File: src/rtl/mem_access_pkg.sv
// Shared definitions for the load/store initiator: size codes, FSM encoding
// and the request alignment check.
package mem_access_pkg;

    localparam logic [1:0] SZ_BYTE = 2'b00;
    localparam logic [1:0] SZ_HALF = 2'b01;
    localparam logic [1:0] SZ_WORD = 2'b10;

    typedef enum logic [1:0] {
        ST_IDLE = 2'd0,
        ST_RD   = 2'd1,
        ST_WR   = 2'd2,
        ST_RESP = 2'd3
    } state_t;

    // 1 when the access cannot be issued: illegal size or misaligned address
    function automatic logic align_err(input logic [1:0] size, input logic [1:0] lo);
        case (size)
            SZ_BYTE: return 1'b0;
            SZ_HALF: return lo[0];
            SZ_WORD: return (lo != 2'b00);
            default: return 1'b1;
        endcase
    endfunction

endpackage

File: src/rtl/mem_access_unit_lane_align.sv
// Big-endian byte-lane steering: load extract/extend and sub-word store merge.
module mem_lane_align
    import mem_access_pkg::*;
(
    input  logic [31:0] word,
    input  logic [1:0]  lo,
    input  logic [1:0]  size,
    input  logic        is_unsigned,
    input  logic [31:0] wdata,
    output logic [31:0] rdata,
    output logic [31:0] merged
);

    logic [7:0]  byte_sel;
    logic [15:0] half_sel;

    always_comb begin
        byte_sel = word[31:24];
        case (lo)
            2'b00: byte_sel = word[31:24];
            2'b01: byte_sel = word[23:16];
            2'b10: byte_sel = word[15:8];
            2'b11: byte_sel = word[7:0];
            default: byte_sel = word[31:24];
        endcase
        half_sel = lo[1] ? word[15:0] : word[31:16];

        case (size)
            SZ_BYTE: rdata = {{24{~is_unsigned & byte_sel[7]}}, byte_sel};
            SZ_HALF: rdata = {{16{~is_unsigned & half_sel[15]}}, half_sel};
            default: rdata = word;
        endcase
    end

    always_comb begin
        merged = word;
        case (size)
            SZ_BYTE: begin
                case (lo)
                    2'b00: merged[31:24] = wdata[7:0];
                    2'b01: merged[23:16] = wdata[7:0];
                    2'b10: merged[15:8]  = wdata[7:0];
                    2'b11: merged[7:0]   = wdata[7:0];
                    default: merged = word;
                endcase
            end
            SZ_HALF: begin
                if (lo[1]) merged[15:0]  = wdata[15:0];
                else       merged[31:16] = wdata[15:0];
            end
            default: merged = wdata;
        endcase
    end

endmodule

File: src/rtl/mem_access_unit.sv
// Load/store initiator: one request at a time, word-aligned memory cycles,
// read-modify-write for sub-word stores, registered response channel.
module mem_access_unit
    import mem_access_pkg::*;
#(
    parameter int ADDR_W = 32
) (
    input  logic              clk,
    input  logic              rst_n,
    input  logic              req_valid,
    output logic              req_ready,
    input  logic              req_write,
    input  logic [1:0]        req_size,
    input  logic              req_unsigned,
    input  logic [ADDR_W-1:0] req_addr,
    input  logic [31:0]       req_wdata,
    output logic              resp_valid,
    input  logic              resp_ready,
    output logic [31:0]       resp_rdata,
    output logic              resp_err,
    output logic [ADDR_W-1:0] address,
    output logic [31:0]       write_data,
    output logic              MemRead,
    output logic              MemWrite,
    input  logic [31:0]       read_data
);

    state_t      state, state_nxt;
    logic        r_write;
    logic [1:0]  r_size;
    logic        r_unsigned;
    logic [1:0]  r_lo;
    logic [31:0] r_wdata;
    logic [31:0] ld_data;
    logic [31:0] st_merged;
    logic        accept;
    logic        err_in;
    logic        word_store;

    assign accept     = req_valid && (state == ST_IDLE);
    assign err_in     = align_err(req_size, req_addr[1:0]);
    assign word_store = req_write && (req_size == SZ_WORD);

    mem_lane_align u_align (
        .word        (read_data),
        .lo          (r_lo),
        .size        (r_size),
        .is_unsigned (r_unsigned),
        .wdata       (r_wdata),
        .rdata       (ld_data),
        .merged      (st_merged)
    );

    always_ff @(posedge clk or negedge rst_n) begin
        if (!rst_n) state <= ST_IDLE;
        else        state <= state_nxt;
    end

    // Strobes decode straight from state so reset drops MemWrite asynchronously
    always_comb begin
        state_nxt  = state;
        req_ready  = 1'b0;
        MemRead    = 1'b0;
        MemWrite   = 1'b0;
        resp_valid = 1'b0;
        case (state)
            ST_IDLE: begin
                req_ready = 1'b1;
                if (req_valid) begin
                    if (err_in)          state_nxt = ST_RESP;
                    else if (word_store) state_nxt = ST_WR;
                    else                 state_nxt = ST_RD;
                end
            end
            ST_RD: begin
                MemRead   = 1'b1;
                state_nxt = r_write ? ST_WR : ST_RESP;
            end
            ST_WR: begin
                MemWrite  = 1'b1;
                state_nxt = ST_RESP;
            end
            ST_RESP: begin
                resp_valid = 1'b1;
                if (resp_ready) state_nxt = ST_IDLE;
            end
            default: state_nxt = ST_IDLE;
        endcase
    end

    always_ff @(posedge clk or negedge rst_n) begin
        if (!rst_n) begin
            r_write    <= 1'b0;
            r_size     <= SZ_BYTE;
            r_unsigned <= 1'b0;
            r_lo       <= 2'b00;
            r_wdata    <= '0;
            address    <= '0;
            write_data <= '0;
            resp_rdata <= '0;
            resp_err   <= 1'b0;
        end else begin
            if (accept) begin
                r_write    <= req_write;
                r_size     <= req_size;
                r_unsigned <= req_unsigned;
                r_lo       <= req_addr[1:0];
                r_wdata    <= req_wdata;
                address    <= {req_addr[ADDR_W-1:2], 2'b00};
                resp_err   <= err_in;
                resp_rdata <= '0;
                if (word_store && !err_in) write_data <= req_wdata;
            end
            // The read cycle feeds either the load result or the RMW write word
            if (state == ST_RD) begin
                if (r_write) write_data <= st_merged;
                else         resp_rdata <= ld_data;
            end
        end
    end

endmodule

File: config.mk
export PLATFORM = asap7
export DESIGN_NAME = mem_access_unit
export DESIGN_NICKNAME = d
export VERILOG_FILES = /design/src/rtl/mem_access_pkg.sv /design/src/rtl/mem_access_unit_lane_align.sv /design/src/rtl/mem_access_unit.sv
export SDC_FILE = /design/constraint.sdc
export NUM_CORES = 1
export LEC_CHECK = 0
export BUFFER_PORTS_ARGS = -buffer_cell BUFx4_ASAP7_75t_R
export CORE_MARGIN = 2
export CORE_UTILIZATION = 40
export CORNER = BC
export DETAILED_ROUTE_END_ITERATION = 8
export HOLD_SLACK_MARGIN = 6.0
export PLACE_DENSITY = 0.69
export SETUP_SLACK_MARGIN = 10.0
export SYNTH_ARGS = -nofsm -noshare
export SYNTH_HDL_FRONTEND = slang
export SYNTH_SLANG_ARGS = --single-unit
File: constraint.sdc
# times in ps, capacitances in fF
create_clock -name clk -period 270 [get_ports clk]
set_clock_uncertainty 15 [all_clocks]
set_input_delay 27 -clock clk [delete_from_list [all_inputs] [get_ports clk]]
set_output_delay 27 -clock clk [all_outputs]
set_load 1 [all_outputs]
==> results of run 1 <==
-- metal layers --
layer / wire length (um) / track usage / part of all wire / vias up
M7: 0 / 0 / 0 / -
M1: - / - / - / 4120
M4: 484 / 0.0413 / 0.13 / 150
M3: 1850 / 0.199 / 0.49 / 913
M2: 1220 / 0.206 / 0.33 / 5996
M6: 0 / 0 / 0 / 0
M5: 191 / 0.0299 / 0.051 / 0
-- worst register-to-register path, stage delays in order (launching register included) --
cell and delay, ps:
DFFASRHQNx1 62, NAND2x1 21, OR3x1 26, NOR2x1 12
AND3x1 19, BUFx3 25, AO221x1 43, BUFx2 13
-- logic make-up (layout without fill, tap and decap cells) --
| family | count (synthesis) | in the layout | synth area share |
|---|---|---|---|
| simple gates | 237 | 237 | 0.184 |
| compound gates | 280 | 280 | 0.268 |
| other cells | 2 | 137 | 0.000773 |
| flops | 135 | 135 | 0.452 |
| buf+inv | 190 | 771 | 0.0949 |
-- path summary, 6_finish.rpt --
| path | from | endpoint | slack (ps) |
|---|---|---|---|
| worst min-delay path | read_data[5] | resp_rdata[5] | 8 |
| worst max-delay path | state[0] | write_data[18] | 18 |
| worst max register to register | state[0] | write_data[18] | 18 |
| worst min register to register | resp_rdata[12] | resp_rdata[12] | 34 |
| max in group asynchronous | rst_n | address[30] | 122 |
| min in group asynchronous | rst_n | address[13] | 16 |
-- where the power goes --
group          switching, uW  internal, uW  leakage [uW]
combinational           1420          1890        0.0676
clock                    333           445       0.00451
sequential               311          1310        0.0156
-- flip-flops by register name, summed over array words and instances, names as in the netlist --
name and count:
state 2, r_lo 2, resp_err 1, r_write 1, r_wdata 32, r_unsigned 1
write_data 32, r_size 2, resp_rdata 32, address 30
-- layout by cell type (no fill, tap or decap), types with 9 or more instances in the layout --
master / instances
AO221x1: 40
AO222x2: 14
OR2x2: 14
BUFx10: 16
BUFx4: 203
DFFASRHQNx1: 135
TIEHIx1: 135
OA21x2: 28
BUFx2: 383
AO21x1: 141
NOR2x1: 98
AND2x2: 41
INVx1: 125
AND3x1: 56
OR3x1: 9
BUFx3: 20
OAI21x1: 34
NAND2x1: 16
-- final cells by class --
class,instances,area share
clock buffers,21,0.0237
clock inverters,10,0.00486
inverters,128,0.0324
multi-input cells,517,0.295
flip-flops and latches,135,0.294
well taps,122,0.0205
tie cells,137,0.0345
repair buffers,612,0.295
-- metrics by stage --
| stage | hold slack [ps] | setup slack [ps] | cell area, um^2 | util |
|---|---|---|---|---|
| detailed placement | 24.5 | 39.5 | 141 | 0.511 |
| floorplan | -4.90 | 63.7 | 119 | - |
| global route | 5.34 | 12.6 | 174 | 0.631 |
| CTS | -18.5 | 22.9 | 165 | 0.598 |
| finish | 7.79 | 18.4 | 174 | 0.631 |
| global placement | 24.7 | 42.2 | 141 | 0.511 |
-- what timing repair did --
item	CTS	global route
hold buffers	260	123
endpoints found under the hold margin	195	112
setup buffers	0	1
gates resized for setup	0	0
endpoints found under the setup margin	0	1
==> metrics, run 1 <==
IO Pins=just over 200; min-delay worst type=input port to flip-flop; worst hold path depth=5; Syn Area/Cell=0.134 um^2; Crit path required time=between 300 and 400 ps; Hold Vio Cnt, Final=0; Final ANT Viol Nets=0; vias in the first global route=roughly 9500; area of the multi-input gates=about 51 um^2; CORE AREA=roughly 280 um^2; clk sinks=approximately 140; final setup vio count=0; Initial Utilization=0.411; Synth Flop Type=DFFASRHQNx1; Critical Path Source Type=flip-flop; Reg area=~51 um^2; overall power=around 5700 uW; Max IR drop VDD=about 0.0093 V; Initial DRC Count=roughly 370; setup TNS=0 ps; Mapped Area=113 um^2; drt total wl=~3.8 mm; max-slew violation count=0; routability-driven placement congestion ratio=around 0.58; leakage=~0.088 uW; area leader, netlist=DFFASRHQNx1; Area Overhead vs Synth=53.7%; Skew-Pair Late Insertion Delay=approximately 64 ps; Ys Warns=1; CP top delay family=simple AND/OR/NAND/NOR gates; cell count after placement=approximately 1300; GRT Util Overall=0.0975; Worst setup EP type=flip-flop; slew margin rel.=0.211; Tmin final=252 ps; Cell Rows=between 60 and 70; Pre-antenna DRT Iters=5; status=finished, final reports clean; RSZ-0062 raised after global routing=no; Yosys reg bits=between 100 and 150; CP max stage delay=just over 60 ps; Worst-path clk slew=approximately 12 ps; pwr/cell area=about 33000 nW/um^2; CTS tree=done; Port Buffer Count=between 200 and 250; via/cell ratio=around 6.6; CP bufs+invs=2; non-filler instance count after layout=~1700; crit-path max FO=31; global-route wire length before repair=5.35 mm; total stage count of the critical path=7; Critical Path AT=about 280 ps; grt total ovfl=0; maxcap violations=0; count leader, synth=AO21x1; Crit Path Class=flip-flop to flip-flop; total CTS buffers=17; Horiz. Die Dim=between 20 and 25 um; Async SR Flop Fraction=1.00; clk buf depth=2; Synth top cells by count=141 x AO21x1, 135 x DFFASRHQNx1, 125 x INVx1; Die Area=434 um^2; DR WL/cell=about 2.2 um; post-route DRC violation count=0; DP HPWL=about 2.5 mm; ranking of synthesized cells by area=DFFASRHQNx1 45%, AO21x1 11%, NOR2x1 7.6%; Fillers=approximately 1400; crit path cell chain=NAND2x1 -> OR3x1 -> NOR2x1 -> AND3x1 -> BUFx3 -> AO221x1 -> BUFx2; Syn Inst Count=844; worst slew pin tran=approximately 250 ps; Synth top area share=0.452; post-synthesis sequential area ratio=0.452; Root Buffer Master=BUFx4; fraction of layout cells with a size suffix above 1=0.481; critical path's slowest cell=DFFASRHQNx1; Die H=20.8 um; post-synth cell types=29; largest net degree at the start of global routing=61; ANT cells=0; via count=about 11000; fmax=approximately 4000 MHz; CTS H-tree depth=4; FF-to-FF path depth=7; NumNets Final=about 1700; final cycle utilization of the critical path=0.932
Note: power is estimated with default switching activity, not from simulation.
==> inputs of run 2 (changes only) <==
--- a/config.mk
+++ b/config.mk
@@ -12,6 +12,7 @@
 export DETAILED_ROUTE_END_ITERATION = 8
 export HOLD_SLACK_MARGIN = 6.0
 export PLACE_DENSITY = 0.69
+export REMOVE_ABC_BUFFERS = 1
 export SETUP_SLACK_MARGIN = 10.0
 export SYNTH_ARGS = -nofsm -noshare
 export SYNTH_HDL_FRONTEND = slang
==> run 2 against run 1 <==
Compared with the run above: die area did not move; sequential share of layout area down 0.16 points; setup slack worse by 2.0 ps; first-iteration DRC count shrank 6.2%; via count grew 0.16%; power rose by 0.58%; cell count increased by 0.48%; register-to-register slack worse by 2 ps; sequential cell count stayed put; non-clock buffer count rose by 7; fmax fell by 0.80%; global-route usage about the same.
==> metrics, run 2 (synthesized netlist as in run 1, its figures left out) <==
fraction of layout cells with a size suffix above 1=0.484; GRT Util Overall=0.0971; IO Pins=205; CTS H-tree depth=4; grt total ovfl=0; most common library cell in the layout ignoring fill and taps=BUFx2; M2 Wirelength=approximately 1.3 mm; Max IR drop VDD=roughly 0.0081 V; Die H=around 21 um; Worst-path clk slew=14 ps; Tmin final=254 ps; area of the multi-input gates=just over 50 um^2; M4 wire length=499 um; total CTS buffers=17; CP top delay family=buffers and inverters; final core occ=0.634; vias in the first global route=between 9000 and 10000; max-slew violation count=0; post-route DRC violation count=0; Pre-antenna DRT Iters=4; Crit path required time=slightly above 300 ps; clk buf depth=2; drt total wl=between 3 and 4 mm; via count=between 10000 and 15000; Hold Vio Cnt, Final=0; worst setup margin=around 16 ps; Worst setup EP type=flip-flop; Critical Path AT=approximately 290 ps; critical path's slowest cell=AND3x1; min-delay worst type=input port to flip-flop; Initial DRC Count=346; post-CTS sizing=0; leakage=~0.09 uW; dpl ws=29.5 ps; min-delay src=read_data[20]; routability-driven placement congestion ratio=around 0.57; placed cell areas=141 um^2; R2R Path End=write_data[28]; DR WL/cell=2.21 um; Port Buffer Count=roughly 200; ANT cells=0; Horiz. Die Dim=between 20 and 25 um; RSZ-0062 raised after global routing=no; overall power=about 5700 uW; fmax=a little under 4000 MHz; M3 routed WL=1.82 mm; DP HPWL=about 2.5 mm; Reg area=51.2 um^2; crit path cell chain=INVx1 -> AND3x1 -> BUFx3 -> AO221x1 -> BUFx2; slew margin rel.=0.442; Fillers=between 1000 and 1500; Cell Rows=61; FF-to-FF path depth=5; Largest regs=r_wdata: 32 flops, resp_rdata: 32 flops, write_data: 32 flops; post-route cell area=between 150 and 200 um^2; CORE AREA=around 280 um^2; status=finished, final reports clean; final cycle utilization of the critical path=0.939; maxcap violations=0; pwr/cell area=roughly 33000 nW/um^2; CP max stage delay=around 59 ps; Crit Path Class=flip-flop to flip-flop; Area Overhead vs Synth=54.5%; Initial Utilization=0.411; largest net degree at the start of global routing=46; NumNets Final=between 1500 and 2000; CTS tree=done; Final ANT Viol Nets=0; most frequent cells in the layout=384 x BUFx2, 203 x BUFx4, 141 x AO21x1, 135 x DFFASRHQNx1, 135 x TIEHIx1; worst slew pin tran=roughly 180 ps; CP bufs+invs=3; setup TNS=0 ps; worst hold path depth=5; Critical Path Source Type=flip-flop; Root Buffer Master=BUFx4; via/cell ratio=around 6.6; Die Area=approximately 430 um^2; global-route wire length before repair=between 5 and 6 mm; reg-to-reg startpoint=state[0]; worst hold endpoint=resp_rdata[4]; Skew-Pair Late Insertion Delay=67 ps; Reg2Reg Setup Slack=roughly 16 ps; crit-path max FO=18; clk sinks=roughly 140; final setup vio count=0
## run 2: cell count changes in the layout (fill, tap and decap cells not counted)
cell,before,now
INVx4,4,6
BUFx3,20,25
BUFx12,1,2
BUFx8,3,0
BUFx2,383,384
BUFx24,0,1
INVx5,2,3
## run 2: final cells by class
cell class / count / share of cell area
Timing Repair Buffer: 619 / 0.299
Clock buffer: 19 / 0.0219
Sequential cell: 135 / 0.293
Tie cell: 137 / 0.0343
Multi-Input combinational cell: 517 / 0.293
Inverter: 128 / 0.0323
Tap cell: 122 / 0.0203
Clock inverter: 13 / 0.00642
## run 2: worst min-delay path, stage by stage
cell,delay (ps)
BUFx2,10
BUFx4,19
AO21x1,15
AO32x1,13
AO21x1,14
## run 2: worst max path at each step
stage | slack, ps | end | depth (start not counted) | start
2_1_floorplan | -331 | resp_rdata[0] | 4 | state[1]
3_3_place_gp | 32 | write_data[15] | 6 | r_lo[1]
6_report | 16 | write_data[28] | 5 | state[0]
5_1_grt | 13 | write_data[15] | 7 | r_lo[1]
3_5_place_dp | 29 | write_data[15] | 6 | r_lo[1]
4_1_cts | 13 | write_data[15] | 7 | r_lo[1]
## run 2: per-stage QoR
step                      hold slack (ps)  instances
final                                6.64       1690
after global routing                 5.64       1690
after CTS                           -17.6       1563
after detailed placement             25.1       1268
after global placement               23.8       1268
after floorplan                     -4.90        917
## run 2: report_power, final
part           internal (uW)  total [uW]  leakage, uW  switching (uW)
Sequential              1310        1600       0.0156             299
Combinational           1930        3360       0.0685            1430
Clock                    429         771      0.00450             342
Total                   3670        5740       0.0885            2070
## run 2: timing repair
| action | 4_1_cts | 5_1_grt |
|---|---|---|
| hold buffers | 263 | 121 |
| endpoints found under the setup margin | 0 | 18 |
| endpoints found under the hold margin | 180 | 103 |
| setup buffers | 0 | 6 |
## run 2: layer usage
layer | vias up | GRT usage
M1 | 4135 | -
M2 | 6062 | 0.217
M3 | 876 | 0.197
M4 | 120 | 0.0394
M5 | 4 | 0.0209
M6 | 0 | 0
M7 | - | 0
==> inputs of run 3 (changes only) <==
--- a/config.mk
+++ b/config.mk
@@ -5,13 +5,16 @@
 export SDC_FILE = /design/constraint.sdc
 export NUM_CORES = 1
 export LEC_CHECK = 0
+export ABC_AREA = 1
 export BUFFER_PORTS_ARGS = -buffer_cell BUFx4_ASAP7_75t_R
+export CELL_PAD_IN_SITES_DETAIL_PLACEMENT = 2
+export CELL_PAD_IN_SITES_GLOBAL_PLACEMENT = 2
 export CORE_MARGIN = 2
-export CORE_UTILIZATION = 40
+export CORE_UTILIZATION = 36
 export CORNER = BC
 export DETAILED_ROUTE_END_ITERATION = 8
 export HOLD_SLACK_MARGIN = 6.0
-export PLACE_DENSITY = 0.69
+export PLACE_DENSITY = 0.88
 export REMOVE_ABC_BUFFERS = 1
 export SETUP_SLACK_MARGIN = 10.0
 export SYNTH_ARGS = -nofsm -noshare
==> run 3 against run 2 <==
Compared with the run above: die area rose by 15%; sequential cell count stayed put; utilization down 7.3 points; sequential power is 2% higher; power rose by 8.0%; setup slack got worse by 15 ps; synthesized cell count grew 5.7%; combinational power rose by 9.2%.
==> metrics, run 3 <==
non-filler instance count after layout=approximately 1800; Horiz. Die Dim=between 20 and 25 um; cell internal pwr=~3500 uW; fmax=between 3000 and 4000 MHz; post-route cell area=about 190 um^2; final cycle utilization of the critical path=0.995; setup TNS=0 ps; post-synthesis sequential area ratio=0.422; post-synth cell types=34; M4 Use GR=0.0374; Initial DRC Count=about 250; worst hold path depth=5; Critical Path AT=303 ps; Die Area=about 500 um^2; Critical Path Source Type=flip-flop; min-delay src=req_size[1]; worst slew pin tran=148 ps; Synth top area share=0.422; DP HPWL=roughly 2.9 mm; Initial Utilization=0.367; DR WL/cell=~3.4 um; global-route wire length before repair=around 7.2 mm; combinational power share=0.593; placed cell areas=between 100 and 150 um^2; Synth top cells by count=135 x DFFASRHQNx1, 124 x INVx1, 117 x AOI21x1; Crit path required time=slightly above 300 ps; clock share of power=0.142; area leader, netlist=DFFASRHQNx1; Die H=~22 um; most common library cell in the layout ignoring fill and taps=BUFx2; Flop pwr share=0.265; Yosys reg bits=~140; pwr/cell area=33400 nW/um^2; Final ANT Viol Nets=0; final setup vio count=0; Fillers=~2400; sw frac=0.430; M2 GRT Util=0.233; count leader, synth=DFFASRHQNx1; Crit Path Class=flip-flop to flip-flop; clk buf depth=2; Most Used Layer, Global Route=M3; status=finished, final reports clean; maxcap violations=0; via count=approximately 13000; Root Buffer Master=BUFx4; most frequent cells in the layout=412 x BUFx2, 203 x BUFx4, 135 x DFFASRHQNx1, 135 x TIEHIx1, 124 x INVx1; final core occ=0.561; Async SR Flop Fraction=1.00; total CTS buffers=17; Pre-antenna DRT Iters=4; clk sinks=roughly 140; via/cell ratio=approximately 7.2; crit-path max FO=27; Tmin final=269 ps; Port Buffer Count=202; NumNets Final=1736; reg-to-reg startpoint=r_lo[1]; leakage=0.0972 uW; Largest regs=r_wdata: 32 flops, resp_rdata: 32 flops, write_data: 32 flops; max-slew violation count=0; min-delay worst type=input port to flip-flop; routability-driven placement congestion ratio=0.549; RSZ-0062 raised after global routing=no; GRT Util Overall=0.117; vias in the first global route=approximately 11000; Max IR drop VDD=a little over 0.01 V; post-route DRC violation count=0; IO Pins=a little over 200; Skew-Pair Late Insertion Delay=about 65 ps; CORE AREA=about 330 um^2; Reg2Reg Setup Slack=roughly 1.4 ps; grt total ovfl=0; drt total wl=between 6 and 7 mm; slew margin rel.=0.536; Synth Flop Type=DFFASRHQNx1; Syn Area/Cell=around 0.14 um^2; Net Sw Power=~2700 uW; overall power=6190 uW; Syn Inst Count=892; ANT cells=0; Cell Rows=67; Area Overhead vs Synth=52.9%; FF-to-FF path depth=11; fraction of layout cells with a size suffix above 1=0.465; CTS tree=done; Ys Warns=1; Worst-path clk slew=around 15 ps; Hold Vio Cnt, Final=0; GR Layer Usage M3=0.258; ranking of synthesized cells by area=DFFASRHQNx1 42%, AOI21x1 11%, NOR2x1 7.2%; Worst setup EP type=flip-flop; Mapped Area=about 120 um^2; CP startpoint=r_lo[1]; cell count after placement=about 1300; largest net degree at the start of global routing=40; CTS H-tree depth=4
==> run 3: cell count changes in the layout (fill, tap and decap cells not counted), moves of 24 or more <==
cell,change
OAI21x1,+24
AOI21x1,+116
AND3x1,-50
AO21x1,-59
BUFx2,+28
AO221x1,-40
NAND2x1,+70
AND2x2,-30
==> run 3: kinds of logic (layout without fill, tap and decap cells) <==
logic type	after synthesis	count (layout)	synth area share
AOI/OAI and AO/OA	341	341	0.315
and+or+nand+nor	225	225	0.171
buffers and inverters	189	803	0.0913
DFF	135	135	0.422
other	2	137	0.000722
==> run 3: per-stage QoR <==
step / setup slack [ps] / hold WS, ps
CTS: 12.4 / -30.6
global route: 0.310 / 5.70
detailed placement: 21.4 / 23.2
global placement: 26.4 / 23.0
floorplan: -318 / -4.90
finish: 1.42 / 8.95
==> run 3: power groups by stage <==
stage / clock network, uW / logic [uW] / registers [uW]
2_1_floorplan: 0 / 2150 / 1640
3_3_place_gp: 0 / 2990 / 1610
3_5_place_dp: 0 / 3030 / 1610
4_1_cts: 856 / 3330 / 1600
5_1_grt: 893 / 3790 / 1650
6_report: 877 / 3670 / 1640
==> run 3: worst max-delay path: stages, from the launching register on <==
cell and delay (ps):
DFFASRHQNx1 45, BUFx6f 24, INVx8 27, BUFx6f 29, NAND2x1 12, OAI21x1 9
AOI21x1 12, AOI21x1 14, AOI21x1 9, BUFx2 17, NAND2x1 7, BUFx2 14
==> run 3: layout make-up <==
type / instances / area [um^2] / share of cell area
clock buffer: 28 / 5.38 / 0.0290
inverter: 131 / 5.93 / 0.0320
multi-input combinational: 566 / 59.0 / 0.318
sequential: 135 / 51.2 / 0.276
tap: 134 / 3.91 / 0.0211
tie: 137 / 5.99 / 0.0323
timing repair buffer: 644 / 53.9 / 0.291
==> run 3: final timing paths <==
path                                   to
max reg2reg                write_data[31]
max in group asynchronous   resp_rdata[2]
min                             r_size[1]
min in group asynchronous         r_lo[1]
min reg2reg                 resp_rdata[7]
max                        write_data[31]
==> run 3: what timing repair did <==
item | 4_1_cts | 5_1_grt
hold endpoints to repair | 175 | 92
hold buffers | 275 | 135
setup endpoints to repair | 0 | 19
gates resized for setup | 0 | 4
setup buffers | 0 | 4
==> run 3: layer usage <==
metal,vias up,routed length [um]
M1,4235,-
M5,5,278
M3,1083,3280
M7,-,0
M4,213,621
M2,7190,1860
M6,3,7
